[src/rtl/key_input_ctrl_pkg.sv]
// Shared constants and types for the push-button input block.
// Provides key index names, default timing constants, the auto-repeat
// state encoding and a counter-width helper.
package key_input_pkg;

    localparam int unsigned KEY_UP   = 0;
    localparam int unsigned KEY_DOWN = 1;

    // Defaults assume a 50 MHz clock.
    localparam int unsigned DEF_N_KEYS          = 2;
    localparam int unsigned DEF_DEBOUNCE_CYCLES = 1_000_000;  // 20 ms
    localparam int unsigned DEF_REPEAT_DELAY    = 25_000_000; // 500 ms
    localparam int unsigned DEF_REPEAT_PERIOD   = 5_000_000;  // 100 ms

    typedef enum logic [1:0] {
        RPT_IDLE,
        RPT_DELAY,
        RPT_REPEAT
    } rpt_state_t;

    // Width of a counter that runs 0 .. v-1 (minimum 1 bit).
    function automatic int unsigned cnt_width(input int unsigned v);
        return $clog2((v < 2) ? 2 : v);
    endfunction

endpackage

[src/rtl/key_input_ctrl_if.sv]
// Signal bundle between the push-button block and its user.
//   key_n       raw active-low button pins (into the block)
//   key_level   debounced level, 1 = pressed
//   key_press   1-cycle pulse on accepted press
//   key_release 1-cycle pulse on accepted release
//   key_repeat  1-cycle pulse per auto-repeat while held
//   position    current bar position 0..7
//   leds        one-hot LED bar, 8'b1 << position
// slave = the block itself, master = whoever drives the pins / reads results.
interface key_input_ctrl_if #(
    parameter int unsigned N_KEYS = 2
);
    logic [N_KEYS-1:0] key_n;
    logic [N_KEYS-1:0] key_level;
    logic [N_KEYS-1:0] key_press;
    logic [N_KEYS-1:0] key_release;
    logic [N_KEYS-1:0] key_repeat;
    logic [2:0]        position;
    logic [7:0]        leds;

    modport master (
        output key_n,
        input  key_level, key_press, key_release, key_repeat, position, leds
    );

    modport slave (
        input  key_n,
        output key_level, key_press, key_release, key_repeat, position, leds
    );
endinterface

[src/rtl/key_input_ctrl_debounce.sv]
// One push button: 2-FF synchroniser, debounce counter, press/release
// pulses and the auto-repeat state machine.
// Ports:
//   clk, rst     clock, asynchronous active-high reset
//   key_n        raw active-low pin, asynchronous to clk
//   key_level    debounced level, 1 = pressed
//   key_press    1-cycle pulse in the first cycle key_level reads 1
//   key_release  1-cycle pulse in the first cycle key_level reads 0
//   key_repeat   1-cycle auto-repeat pulse while held
module key_debounce
    import key_input_pkg::*;
#(
    parameter int unsigned DEBOUNCE_CYCLES = DEF_DEBOUNCE_CYCLES,
    parameter int unsigned REPEAT_DELAY    = DEF_REPEAT_DELAY,
    parameter int unsigned REPEAT_PERIOD   = DEF_REPEAT_PERIOD
) (
    input  logic clk,
    input  logic rst,
    input  logic key_n,
    output logic key_level,
    output logic key_press,
    output logic key_release,
    output logic key_repeat
);

    localparam int unsigned DB_W    = cnt_width(DEBOUNCE_CYCLES);
    localparam int unsigned RPT_MAX = (REPEAT_DELAY > REPEAT_PERIOD) ? REPEAT_DELAY : REPEAT_PERIOD;
    localparam int unsigned RP_W    = cnt_width(RPT_MAX);
    localparam bit          RPT_EN  = (REPEAT_DELAY != 0);

    localparam logic [DB_W-1:0] DB_LAST  = DB_W'(DEBOUNCE_CYCLES - 1);
    localparam logic [RP_W-1:0] DLY_LAST = RP_W'((REPEAT_DELAY == 0) ? 0 : REPEAT_DELAY - 1);
    localparam logic [RP_W-1:0] PER_LAST = RP_W'(REPEAT_PERIOD - 1);

    logic            sync1, sync2;
    logic            pressed;
    logic [DB_W-1:0] db_cnt;
    rpt_state_t      state, state_nx;
    logic [RP_W-1:0] rcnt, rcnt_nx;

    // Sync flops reset to 1 so a held key is seen as released after reset
    // and must debounce again.
    always_ff @(posedge clk or posedge rst) begin
        if (rst) begin
            sync1 <= 1'b1;
            sync2 <= 1'b1;
        end else begin
            sync1 <= key_n;
            sync2 <= sync1;
        end
    end

    assign pressed = ~sync2;

    // Level is accepted after DEBOUNCE_CYCLES consecutive disagreeing
    // samples; the pulses are registered alongside the level so they
    // line up with its first cycle.
    always_ff @(posedge clk or posedge rst) begin
        if (rst) begin
            db_cnt      <= '0;
            key_level   <= 1'b0;
            key_press   <= 1'b0;
            key_release <= 1'b0;
        end else begin
            key_press   <= 1'b0;
            key_release <= 1'b0;
            if (pressed == key_level) begin
                db_cnt <= '0;
            end else if (db_cnt == DB_LAST) begin
                db_cnt      <= '0;
                key_level   <= pressed;
                key_press   <= pressed;
                key_release <= ~pressed;
            end else begin
                db_cnt <= db_cnt + 1'b1;
            end
        end
    end

    always_ff @(posedge clk or posedge rst) begin
        if (rst) begin
            state <= RPT_IDLE;
            rcnt  <= '0;
        end else begin
            state <= state_nx;
            rcnt  <= rcnt_nx;
        end
    end

    // rcnt counts cycles since the press cycle (DELAY) or since the last
    // repeat (REPEAT); the pulse fires in the cycle the count hits its end.
    always_comb begin
        state_nx   = state;
        rcnt_nx    = rcnt;
        key_repeat = 1'b0;
        if (key_release) begin
            state_nx = RPT_IDLE;
            rcnt_nx  = '0;
        end else begin
            case (state)
                RPT_IDLE: begin
                    if (key_press && RPT_EN) begin
                        state_nx = RPT_DELAY;
                        rcnt_nx  = '0;
                    end
                end
                RPT_DELAY: begin
                    if (rcnt == DLY_LAST) begin
                        key_repeat = 1'b1;
                        state_nx   = RPT_REPEAT;
                        rcnt_nx    = '0;
                    end else begin
                        rcnt_nx = rcnt + 1'b1;
                    end
                end
                RPT_REPEAT: begin
                    if (rcnt == PER_LAST) begin
                        key_repeat = 1'b1;
                        rcnt_nx    = '0;
                    end else begin
                        rcnt_nx = rcnt + 1'b1;
                    end
                end
                default: begin
                    state_nx = RPT_IDLE;
                    rcnt_nx  = '0;
                end
            endcase
        end
    end

endmodule

[src/rtl/key_input_ctrl.sv]
// Push-button front end for the DE0-Nano LED bar.
// Each key is synchronised, debounced and turned into press/release/
// auto-repeat pulses; KEY_UP/KEY_DOWN events move a saturating 3-bit
// position shown as a one-hot 8-LED bar. Keys beyond index 1 are
// debounced and pulsed but do not move the position.
// Ports:
//   clk  system clock
//   rst  asynchronous active-high reset
//   bus  key_input_ctrl_if.slave: key_n in; key_level, key_press,
//        key_release, key_repeat, position, leds out
module key_input_ctrl
    import key_input_pkg::*;
#(
    parameter int unsigned N_KEYS          = DEF_N_KEYS,
    parameter int unsigned DEBOUNCE_CYCLES = DEF_DEBOUNCE_CYCLES,
    parameter int unsigned REPEAT_DELAY    = DEF_REPEAT_DELAY,
    parameter int unsigned REPEAT_PERIOD   = DEF_REPEAT_PERIOD
) (
    input logic             clk,
    input logic             rst,
    key_input_ctrl_if.slave bus
);

    logic       up_evt, down_evt;
    logic [2:0] pos;

    for (genvar i = 0; i < N_KEYS; i++) begin : g_key
        key_debounce #(
            .DEBOUNCE_CYCLES (DEBOUNCE_CYCLES),
            .REPEAT_DELAY    (REPEAT_DELAY),
            .REPEAT_PERIOD   (REPEAT_PERIOD)
        ) u_key (
            .clk         (clk),
            .rst         (rst),
            .key_n       (bus.key_n[i]),
            .key_level   (bus.key_level[i]),
            .key_press   (bus.key_press[i]),
            .key_release (bus.key_release[i]),
            .key_repeat  (bus.key_repeat[i])
        );
    end

    assign up_evt   = bus.key_press[KEY_UP]   | bus.key_repeat[KEY_UP];
    assign down_evt = bus.key_press[KEY_DOWN] | bus.key_repeat[KEY_DOWN];

    // Simultaneous up and down cancel; both ends saturate.
    always_ff @(posedge clk or posedge rst) begin
        if (rst) begin
            pos <= '0;
        end else if (up_evt && !down_evt && pos != 3'd7) begin
            pos <= pos + 3'd1;
        end else if (down_evt && !up_evt && pos != 3'd0) begin
            pos <= pos - 3'd1;
        end
    end

    always_comb begin
        bus.position = pos;
        bus.leds     = 8'b1 << pos;
    end

endmodule
[src/flat_wrapper.sv]
// flat-port wrapper written by rule: the top's interface ports become plain ports
module key_input_ctrl_flat import key_input_pkg::*;
#(
    parameter int unsigned N_KEYS          = DEF_N_KEYS,
    parameter int unsigned DEBOUNCE_CYCLES = DEF_DEBOUNCE_CYCLES,
    parameter int unsigned REPEAT_DELAY    = DEF_REPEAT_DELAY,
    parameter int unsigned REPEAT_PERIOD   = DEF_REPEAT_PERIOD
)
  (clk, rst, bus_key_n, bus_key_level, bus_key_press, bus_key_release, bus_key_repeat, bus_position, bus_leds);
  key_input_ctrl_if #(.N_KEYS(N_KEYS)) bus_i ();
  input logic clk;
  input logic rst;
  input wire logic [$bits(bus_i.key_n)-1:0] bus_key_n;
  output wire logic [$bits(bus_i.key_level)-1:0] bus_key_level;
  output wire logic [$bits(bus_i.key_press)-1:0] bus_key_press;
  output wire logic [$bits(bus_i.key_release)-1:0] bus_key_release;
  output wire logic [$bits(bus_i.key_repeat)-1:0] bus_key_repeat;
  output wire logic [$bits(bus_i.position)-1:0] bus_position;
  output wire logic [$bits(bus_i.leds)-1:0] bus_leds;
  assign bus_i.key_n = bus_key_n;
  assign bus_key_level = bus_i.key_level;
  assign bus_key_press = bus_i.key_press;
  assign bus_key_release = bus_i.key_release;
  assign bus_key_repeat = bus_i.key_repeat;
  assign bus_position = bus_i.position;
  assign bus_leds = bus_i.leds;
  key_input_ctrl #(.N_KEYS(N_KEYS), .DEBOUNCE_CYCLES(DEBOUNCE_CYCLES), .REPEAT_DELAY(REPEAT_DELAY), .REPEAT_PERIOD(REPEAT_PERIOD)) u_core (.clk(clk), .rst(rst), .bus(bus_i));
endmodule
[config.mk]
export PLATFORM = asap7
export DESIGN_NAME = key_input_ctrl_flat
export DESIGN_NICKNAME = d
export VERILOG_FILES = /design/src/rtl/key_input_ctrl_pkg.sv /design/src/rtl/key_input_ctrl_if.sv /design/src/rtl/key_input_ctrl_debounce.sv /design/src/rtl/key_input_ctrl.sv /design/src/flat_wrapper.sv
export SDC_FILE = /design/constraint.sdc
export NUM_CORES = 1
export LEC_CHECK = 0
export ABC_CLOCK_PERIOD_IN_PS = 2030
export BUFFER_PORTS_ARGS = -buffer_cell BUFx4_ASAP7_75t_R
export CORE_ASPECT_RATIO = 1.2
export CORE_MARGIN = 3
export CORE_UTILIZATION = 60
export CORNER = WC
export CTS_CLUSTER_SIZE = 24
export DETAILED_ROUTE_END_ITERATION = 10
export MAX_ROUTING_LAYER = M5
export PLACE_DENSITY = 0.8
export REMOVE_ABC_BUFFERS = 1
export SKIP_CTS_REPAIR_TIMING = 1
export SYNTH_ARGS = -nofsm -noshare
export SYNTH_HDL_FRONTEND = slang
export SYNTH_SLANG_ARGS = --single-unit
export TNS_END_PERCENT = 100
[constraint.sdc]
# times in ps, capacitances in fF
create_clock -name clk -period 2030 [get_ports clk]
set_input_delay 203 -clock clk [delete_from_list [all_inputs] [get_ports clk]]
set_output_delay 203 -clock clk [all_outputs]
set_load 0.5 [all_outputs]
# Word level (Yosys, flattened, before mapping)
# Index checks and enable logic that the tools add are counted.
classes:
  eq_ne: 19
  n_reduce_logical: 14
  shifts: 1
  n_mux: 40
  n_addsub: 6
  bitwise_logic: 6
op_table:
  columns: ["operator", "count"]
  rows:
  - ["$mux W25", 8]
  - ["$pmux W25 S3", 2]
  - ["$mux W20", 4]
  - ["$add A25 B1 Y25 const B", 2]
  - ["$eq A25 B23 Y1 const B", 2]
  - ["$eq A25 B25 Y1 const B", 2]
  - ["$add A20 B1 Y20 const B", 2]
  - ["$eq A20 B20 Y1 const B", 2]
  - ["$ne A3 B3 Y1 const B", 5]
  - ["$mux W1", 14]
  - ["$mux W2", 6]
  - ["$pmux W2 S3", 2]
  - ["$shl A1 B3 Y8 const A", 1]
  - ["$mux W3", 2]
  - ["$reduce_and A3 Y1", 2]
  - ["$eq A2 B1 Y1 const B", 2]
  - ["$eq A2 B2 Y1 const B", 2]
  - ["$logic_and A1 B1 Y1", 4]
  - ["$logic_not A2 Y1", 2]
  - ["$ne A2 B2 Y1 const B", 2]
  - ["$not A1 Y1", 4]
  - ["$pmux W1 S2", 2]
  - ["$reduce_and A2 Y1", 2]
  - ["$add A3 B1 Y3 const B", 1]
  - ["other kinds (6)", 9]
word_totals:
  output_inout_bits: 19
  reg_bits: 107
  elab_cells: 103

# Longest topological paths before layout
# Gate-level depths: netlist (run 1).
depth:
  ltp_word: 10
  depth_mapped: 9

# Hierarchy
# A second synthesis (run 1) with hierarchy kept.
unflattened:
  cells_unflattened: 551
  area_unflattened_um2: 82.844
by_module_without_submodules:
  columns: ["module", "n_inst", "area_per_inst_um2", "cells_per_inst"]
  rows:
  - ["key_debounce at u_core.g_key[1].u_key", 1, 39.235, 259]
  - ["key_debounce at u_core.g_key[0].u_key", 1, 39.133, 257]
  - ["key_input_ctrl", 1, 4.476, 35]

# Least setup slack after synthesis (run 1)
# No wires, ideal clock.
synth_timing:
  path_kind: "flip-flop to output port"
  startpoint: "reg u_core.g_key[0].u_key.rcnt[20]"
  endpoint: "out bus_key_repeat[0]"
  path_stages_with_launch: 7
  required_ps: 1827.0
  t_arrival_ps: 406.6
  path_slack_ps: 1420.4
  path_buffers: 1
  path_cell_list: "DFFASRHQNx1 -> OR5x1 -> OR4x1 -> OR4x1 -> OAI22x1 -> AND2x2 -> BUFx2"
synth_between:
  elab_chain_len: 4
synth_lines:
  columns: ["element", "line_no", "text"]
  rows:
  - ["start, declared", "key_input_ctrl_debounce.sv:39", "logic [RP_W-1:0] rcnt, rcnt_nx;"]
  - ["start signal, assigned", "key_input_ctrl_debounce.sv:86", "rcnt <= rcnt_nx;"]
  - ["$eq A25 B23 Y1 or $eq A25 B25 Y1 (tied branches)", "key_input_ctrl_debounce.sv:117, key_input_ctrl_debounce.sv:108", null]
  - ["$mux W1 (on tied branches)", "key_input_ctrl_debounce.sv:117, key_input_ctrl_debounce.sv:108", null]
  - ["$pmux W1 S2 (*)", "key_input_ctrl_debounce.sv:100", "case (state)"]
  - ["$mux W1 (*)", "key_input_ctrl_debounce.sv:96", "if (key_release) begin"]
  - ["end, declared", "flat_wrapper.sv:17", "output wire logic [$bits(bus_i.key_repeat)-1:0] bus_key_repeat;"]
# Every way passes the cells marked *; elsewhere a longest branch is shown, timed or not.

# Worst setup path in the final report (run 1)
layout_timing:
  startpoint: "reg u_core.g_key[0].u_key.rcnt[16]"
  endpoint: "out bus_key_repeat[0]"
# Same word-level chain as after synthesis.

==> results of run 1 <==
worst max-delay path, cell delays in order (launching register included):
cell and delay, ps:
DFFASRHQNx1 136, OR5x1 83, OR4x1 62, OR4x1 78
OAI22x1 25, AND2x2 34, BUFx4 33
cells in the mapped netlist, types with 2 or more instances:
master / number
AND4x1: 10
AOI211x1: 3
OR4x1: 26
OAI21x1: 23
XNOR2x2: 6
OR5x1: 15
OR3x1: 43
OA21x2: 7
DFFASRHQNx1: 107
AOI21x1: 6
AND5x1: 3
BUFx2: 24
NOR2x1: 7
NAND2x1: 54
OAI22x1: 2
AO21x1: 10
XOR2x2: 16
AND2x2: 29
AND3x1: 84
INVx1: 49
OA211x2: 3
OR2x2: 24
path summary, 6_finish.rpt:
check / start / endpoint / slack (ps) / cells past startpoint
worst max-delay path: u_core.g_key[0].u_key.rcnt[16] / bus_key_repeat[0] / 1277 / 6
worst min-delay path: u_core.g_key[1].u_key.sync1 / u_core.g_key[1].u_key.sync2 / 67 / 1
worst max register to register: u_core.g_key[1].u_key.rcnt[2] / u_core.g_key[1].u_key.rcnt[24] / 1392 / 7
max in group asynchronous: rst / u_core.g_key[0].u_key.db_cnt[9] / 1612 / 3
min in group asynchronous: rst / u_core.g_key[1].u_key.db_cnt[15] / 166 / 2
worst min register to register: u_core.g_key[1].u_key.sync1 / u_core.g_key[1].u_key.sync2 / 67 / 1
metal layers:
| metal | global-route usage (%) | vias to the layer above | routed length [µm] |
|---|---|---|---|
| M3 | 10.6 | 273 | 692 |
| M5 | 1.30 | 0 | 20 |
| M1 | - | 2050 | - |
| M7 | - | - | 0 |
| M2 | 12.1 | 3060 | 541 |
| M4 | 1.39 | 17 | 103 |
| M6 | - | 0 | 0 |
cell type report:
class                   instances  area, µm²
repair buffers                 23       2.32
clock buffers                  14       1.75
tie cells                     107       4.68
fillers                       677       40.3
flip-flops and latches        107       40.6
inverters                      49       2.19
clock inverters                 2      0.175
well taps                      92       2.68
multi-input cells             377       37.5
through the flow:
stage / hold slack, ps / total power [µW] / area (µm²) / cells / utilization [%]
2_1_floorplan: 67.2 / 32.0 / 84.9 / 640 / -
3_3_place_gp: 67.3 / 32.5 / 89.9 / 755 / 68.1
3_5_place_dp: 68.4 / 32.6 / 89.9 / 755 / 68.1
4_1_cts: 65.4 / 60.0 / 91.8 / 771 / 69.5
5_1_grt: 66.8 / 61.8 / 91.8 / 771 / 69.5
6_report: 66.6 / 59.6 / 91.8 / 771 / 69.5
logic make-up (layout without fill, tap and decap cells):
group | Yosys count | in the layout | share of synthesized area, %
buf+inv | 73 | 88 | 4.75
simple gates | 297 | 297 | 33.1
xor+xnor | 23 | 23 | 4.52
compound gates | 57 | 57 | 8.07
other cells | 1 | 107 | 0.0534
flops | 107 | 107 | 49.5
flip-flops by register name, summed over array words and instances, names as in the netlist:
register,count
u_core.g_key.u_key.rcnt,50
u_core.g_key.u_key.db_cnt,40
u_core.g_key.u_key.sync2,2
u_core.bus.position,3
u_core.g_key.u_key.sync1,2
u_core.g_key.u_key.key_level,2
u_core.g_key.u_key.key_press,2
u_core.g_key.u_key.key_release,2
u_core.g_key.u_key.state,4
power groups by stage:
stage | sequential [µW] | clock [µW] | combinational (µW)
floorplan | 28.7 | 0 | 3.32
CTS | 27.8 | 28.4 | 3.86
detailed placement | 28.7 | 0 | 3.85
global placement | 28.7 | 0 | 3.83
finish | 27.8 | 27.9 | 3.93
global route | 27.8 | 29.9 | 4.20
==> qor.yml, run 1 <==
worst_slack_ps: 1277
finalCriticalPeriod_ps: 753
grt_max_degree: 70
drt_pass1_iterations: 3
die_w_um: 16.7
power.density_nw_per_um2: 649
num_vias: 5400
crit_path_start_kind: "flip-flop"
worst_ir_drop_vdd_v: 0.000364
wire_per_inst_um: 1.76
path_clk_slew_ps: 45
drc: 0
p_leak_uw: 0.977
synth_area_leaders: "DFFASRHQNx1 49%, AND3x1 9.0%, NAND2x1 5.8%"
gp_congestion: 0.613
max_slew.worst_pin.slew_ps: 265
switching_share_pct: 30.1
clock_latency_ps: 98
async_reset_ff_share_pct: 100
io_pins: 23
synth_area_um2: 82.0
syn_area_per_cell_um2: 0.147
drt-total-wl_um: 1360
setup_viol: 0
hold_viol: 0
place_ws_ps: 1394
status: "finished, final reports clean"
p_sw_uw: 18.0
final_cell_mix: "107 x DFFASRHQNx1, 107 x TIEHIx1, 84 x AND3x1"
postSynthCellCount: 558
initial_core_util_pct: 62.1
cap_violations: 0
globalRouteOverflowTotal: 0
ys.flop_type: "DFFASRHQNx1"
crit_type: "flip-flop to output port"
dieHeight_um: 18.8
drv_slew: 0
grt_pass1_wl_um: 2260
yosysWarningCount: 1
cts_root_buf: "BUFx4"
track_usage_pct: 6.83
end_kind: "output port"
vias_per_cell: 7.00
worstHoldPathType: "flip-flop to flip-flop"
io_buffers: 22
yosysTopAreaCellShare_pct: 49.5
internal-power_uw: 40.7
fin_skew_ps: 7.56
ant_nets: 0
htree_levels: 3
hpwl_um: 981
clock_sinks: 107
cts_tree: "done"
rows: 46
clockBufferDepth: 2
layout_worst_path_cycle_share_pct: 37.1
tns_ps: 0
synth-seq-area-share_pct: 49.5
clock.fmax_mhz: 1330
dieArea_um2: 313
cts_buffers: 9
grt_pass1_vias: 4934
p_comb_share_pct: 6.6
area_delta_synth_final_pct: 12.0
yosysUniqueCellTypes: 29
relSlewSlack_pct: 17.0
seq_power_share_pct: 46.6
netlist.top_cell.by_area: "DFFASRHQNx1"
crit_fanout: 7
core_um2: 132
cp_data_required_time_ps: 1827
rsz0062_at_grt: "no"
nets: 678
arrival_ps: 550
p_clk_share_pct: 46.8
drive_above_1_share_pct: 18.7
ys_ff_latch: 107
first_iter_violations: 175
num_antenna_cells: 0
No activity file was read; power rests on OpenSTA's default activity.
==> run 2, diff against run 1 <==
ABC_CLOCK_PERIOD_IN_PS = 670   (was 2030)
CORE_UTILIZATION = 56   (was 60)
PLACE_DENSITY = 0.78   (was 0.8)
clock period = 670 ps   (was 2030 ps; I/O delays follow)
==> run 2 against run 1 <==
Via count rose by 1.7%. Critical path depth up 1. Die area rose by 4.7%.
==> qor.yml, run 2 (same netlist as run 1, synthesis figures left out) <==
cts_tree: "done"
largest_reg_flops: 50
clockBufferDepth: 2
track_usage_pct: 6.73
place_area_um2: 91.0
fin_skew_ps: 10.6
area_delta_synth_final_pct: 14.1
htree_levels: 3
cp_data_required_time_ps: 752
reg_top3: "u_core.g_key.u_key.rcnt: 50 flops, u_core.g_key.u_key.db_cnt: 40 flops, u_core.g_key.u_key.state: 4 flops"
drc: 0
whs_ps: 20.3
clock_sinks: 107
drive_above_1_share_pct: 20.5
end_kind: "flip-flop"
rsz0062_at_grt: "no"
grt_max_degree: 68
crit_type: "flip-flop to flip-flop"
drv_slew: 0
status: "finished, final reports clean"
nets: 693
grt_pass1_vias: 5023
p_comb_share_pct: 6.3
stdcell_area_um2: 93.6
layout_worst_path_cycle_share_pct: 94.0
path_clk_slew_ps: 53
first_iter_violations: 168
switching_share_pct: 36.5
io_buffers: 22
wire_per_inst_um: 1.77
dieArea_um2: 328
tns_ps: 0
cap_violations: 0
globalRouteOverflowTotal: 0
crit_path_start_kind: "flip-flop"
arrival_ps: 712
final_cell_mix: "107 x DFFASRHQNx1, 107 x TIEHIx1, 84 x AND3x1"
hold_viol: 0
io_pins: 23
clock_latency_ps: 102
grt_pass1_wl_um: 2310
hpwl_um: 1020
regMostFlops: "u_core.g_key.u_key.rcnt"
worstHoldPathType: "primary input to asynchronous set/reset pin"
drt-total-wl_um: 1400
seq_power_share_pct: 47.4
dieHeight_um: 19.3
core_um2: 143
p_clk_share_pct: 46.2
num_vias: 5490
relSlewSlack_pct: 24.4
worst_ir_drop_vdd_v: 0.00113
vias_per_cell: 6.95
max_slew.worst_pin.slew_ps: 242
crit_fanout: 5
finalCriticalPeriod_ps: 630
initial_core_util_pct: 57.4
m2_length_um: 535
cts_buffers: 9
m4_length_um: 106
setup_viol: 0
power.density_nw_per_um2: 1880
cts_root_buf: "BUFx4"
p_leak_uw: 0.997
drt_pass1_iterations: 4
die_w_um: 17.0
wl_m3_um: 733
internal-power_uw: 111
clock.fmax_mhz: 1590
ant_nets: 0
num_antenna_cells: 0
gp_congestion: 0.597
p_sw_uw: 64.3
rows: 48
[run 2: cell type report]
type	count	area, µm²
tap	96	2.80
tie	107	4.68
sequential	107	40.6
clock inverter	7	1.41
multi-input combinational	377	37.5
clock buffer	9	0.919
inverter	49	2.19
timing repair buffer	38	3.53
fill	734	49.2
[run 2: stage by stage]
step | power [µW] | util [%] | std cells | setup slack, ps
global route | 183 | 65.5 | 790 | 28.3
finish | 176 | 65.5 | 790 | 40.0
detailed placement | 97.1 | 63.7 | 770 | 47.0
CTS | 177 | 65.3 | 786 | 41.4
floorplan | 95.2 | - | 640 | -56.9
global placement | 96.9 | 63.7 | 770 | 58.1
[run 2: power by group through the flow]
stage	clock [µW]	sequential (µW)	combinational, µW
2_1_floorplan	0	86.5	8.70
3_3_place_gp	0	86.3	10.6
3_5_place_dp	0	86.4	10.7
4_1_cts	82.8	83.5	10.7
5_1_grt	87.6	83.6	12.0
6_report	81.4	83.5	11.2
[run 2: worst paths after layout]
path | start | end | slack (ps) | depth (start not counted)
setup / recovery | u_core.g_key[1].u_key.db_cnt[1] | u_core.g_key[1].u_key.db_cnt[19] | 40 | 7
hold / removal | rst | u_core.g_key[1].u_key.db_cnt[18] | 20 | 2
setup reg to reg | u_core.g_key[1].u_key.db_cnt[1] | u_core.g_key[1].u_key.db_cnt[19] | 40 | 7
hold reg to reg | u_core.g_key[0].u_key.sync1 | u_core.g_key[0].u_key.sync2 | 61 | 1
max in group asynchronous | rst | u_core.g_key[1].u_key.db_cnt[9] | 463 | 3
min in group clk | bus_key_n[1] | u_core.g_key[1].u_key.sync1 | 21 | 3
[run 2: metal layers]
| layer | share of wire (%) | vias up | track usage (%) |
|---|---|---|---|
| M4 | 7.6 | 21 | 1.18 |
| M7 | 0 | - | - |
| M1 | - | 2080 | - |
| M6 | 0 | 0 | - |
| M2 | 38 | 3105 | 11.7 |
| M5 | 1.6 | 0 | 1.41 |
| M3 | 52 | 284 | 10.7 |
[run 2: worst max-delay path, cell delays in order, from the launching register on]
cell and delay (ps):
DFFASRHQNx1 122, OR5x1 97, OR4x1 87, OR4x1 80, OR3x1 69, OR4x1 72
XOR2x2 54, AND2x2 27
==> run 3, diff against run 2 <==
ABC_CLOCK_PERIOD_IN_PS = 820   (was 670)
CORE_UTILIZATION = 60   (was 56)
PLACE_DENSITY = 0.8   (was 0.78)
REMOVE_ABC_BUFFERS = unset   (was 1)
clock period = 820 ps   (was 670 ps; I/O delays follow)
==> run 3 against run 2 <==
First-iteration DRC count is 30% higher. Hold slack worse by 3.2 ps. Final cell count down 2.3%. Clock-buffer cell count rose by 5. Combinational power is 22% lower. Critical endpoint is now u_core.g_key[0].u_key.rcnt[20]. Maximum frequency is 1.4% lower. Critical path type unchanged.
==> qor.yml, run 3 (same netlist as run 1, synthesis figures left out) <==
end_kind: "flip-flop"
globalRouteOverflowTotal: 0
ant_nets: 0
cp_data_required_time_ps: 910
fin_skew_ps: 7.88
gp_congestion: 0.611
drv_slew: 0
place_area_um2: 89.9
cts_root_buf: "BUFx4"
area_delta_synth_final_pct: 11.8
drt-total-wl_um: 1360
stdcell_area_um2: 91.7
num_vias: 5357
status: "finished, final reports clean"
crit_fanout: 23
m4_length_um: 107
crit_path_start_kind: "flip-flop"
grt_max_degree: 58
highest_layer: "M5"
worst_slack_ps: 181
first_iter_violations: 219
p_sw_uw: 43.3
m2_length_um: 535
final_cell_mix: "107 x DFFASRHQNx1, 107 x TIEHIx1, 84 x AND3x1"
internal-power_uw: 95.8
setup_viol: 0
largest_reg_flops: 50
arrival_ps: 729
dieArea_um2: 313
io_pins: 23
relSlewSlack_pct: 24.8
nets: 680
clockBufferDepth: 2
grt_pass1_vias: 4846
clock_latency_ps: 97
place_ws_ps: 188
crit_type: "flip-flop to flip-flop"
vias_per_cell: 6.94
p_clk_share_pct: 44.8
fillCellCount: 667
drt_pass1_iterations: 4
wire_per_inst_um: 1.76
clock_sinks: 107
drc: 0
rows: 46
track_usage_pct: 6.91
regArea_um2: 40.6
cap_violations: 0
hold_viol: 0
finalCriticalPeriod_ps: 639
worstHoldPathType: "primary input to flip-flop"
cts_tree: "done"
switching_share_pct: 30.9
reg_top3: "u_core.g_key.u_key.rcnt: 50 flops, u_core.g_key.u_key.db_cnt: 40 flops, u_core.g_key.u_key.state: 4 flops"
dieHeight_um: 18.8
max_slew.worst_pin.slew_ps: 241
cp_slowest_cell: "DFFASRHQNx1"
core_um2: 132
initial_core_util_pct: 62.1
multi_input_area_um2: 37.5
path_clk_slew_ps: 44
p_leak_uw: 0.973
power.density_nw_per_um2: 1530
die_w_um: 16.7
io_buffers: 22
slowest_delay_ps: 135
cpMostUsedCell: "OR4x1"
whs_ps: 17.1
wl_m3_um: 695
grt_pass1_wl_um: 2290
drive_above_1_share_pct: 18.8
seq_power_share_pct: 48.9
crit_chain: "OR5x1, OR4x1, OR4x1, AO22x1, AO21x1, OA211x2"
clock.fmax_mhz: 1560
worst_ir_drop_vdd_v: 0.000791
rsz0062_at_grt: "no"
htree_levels: 3
cts_buffers: 9
layout_worst_path_cycle_share_pct: 77.9
hpwl_um: 999
p_comb_share_pct: 6.3
regMostFlops: "u_core.g_key.u_key.rcnt"
num_antenna_cells: 0
tns_ps: 0
-- run 3: area by class of cell --
cell class / count / share of cell area [%]
clock buffers: 14 / 1.69
clock inverters: 1 / 0.0795
inverters: 49 / 2.39
multi-input cells: 377 / 40.9
flip-flops and latches: 107 / 44.2
well taps: 92 / 2.93
tie cells: 107 / 5.10
repair buffers: 25 / 2.70
-- run 3: final timing paths --
kind,slack (ps),end,cells after the start,startpoint
max,181,u_core.g_key[0].u_key.rcnt[20],6,u_core.g_key[0].u_key.rcnt[16]
min,17,u_core.g_key[1].u_key.sync1,2,bus_key_n[1]
max reg2reg,181,u_core.g_key[0].u_key.rcnt[20],6,u_core.g_key[0].u_key.rcnt[16]
min reg2reg,69,u_core.g_key[1].u_key.sync2,1,u_core.g_key[1].u_key.sync1
max in group asynchronous,576,u_core.g_key[1].u_key.rcnt[3],3,rst
min in group asynchronous,37,u_core.g_key[1].u_key.db_cnt[18],2,rst
-- run 3: per-stage QoR --
stage / total power (µW) / util (%) / std cells
global route: 145 / 69.4 / 772
detailed placement: 79.3 / 68.1 / 755
global placement: 79.1 / 68.1 / 755
CTS: 141 / 69.3 / 770
floorplan: 78.1 / - / 664
finish: 140 / 69.4 / 772
-- run 3: critical path: cells and delay by family (launching register included) --
family	cells	cell delay, ps
and+or+nand+nor	3	219
DFF	1	135
AOI/OAI and AO/OA	3	273
-- run 3: layer usage --
layer / global-route usage (%) / up-vias
M1: - / 2053
M2: 12.3 / 2988
M3: 10.7 / 300
M4: 1.17 / 16
M5: 1.53 / 0
M6: - / 0
M7: - / -
-- run 3: power by group through the flow --
stage / sequential [µW] / clock, µW / combinational (µW)
final: 68.5 / 62.8 / 8.77
after global routing: 68.5 / 67.2 / 9.48
after CTS: 68.5 / 63.7 / 8.50
after detailed placement: 70.8 / 0 / 8.46
after global placement: 70.7 / 0 / 8.41
after floorplan: 70.7 / 0 / 7.40
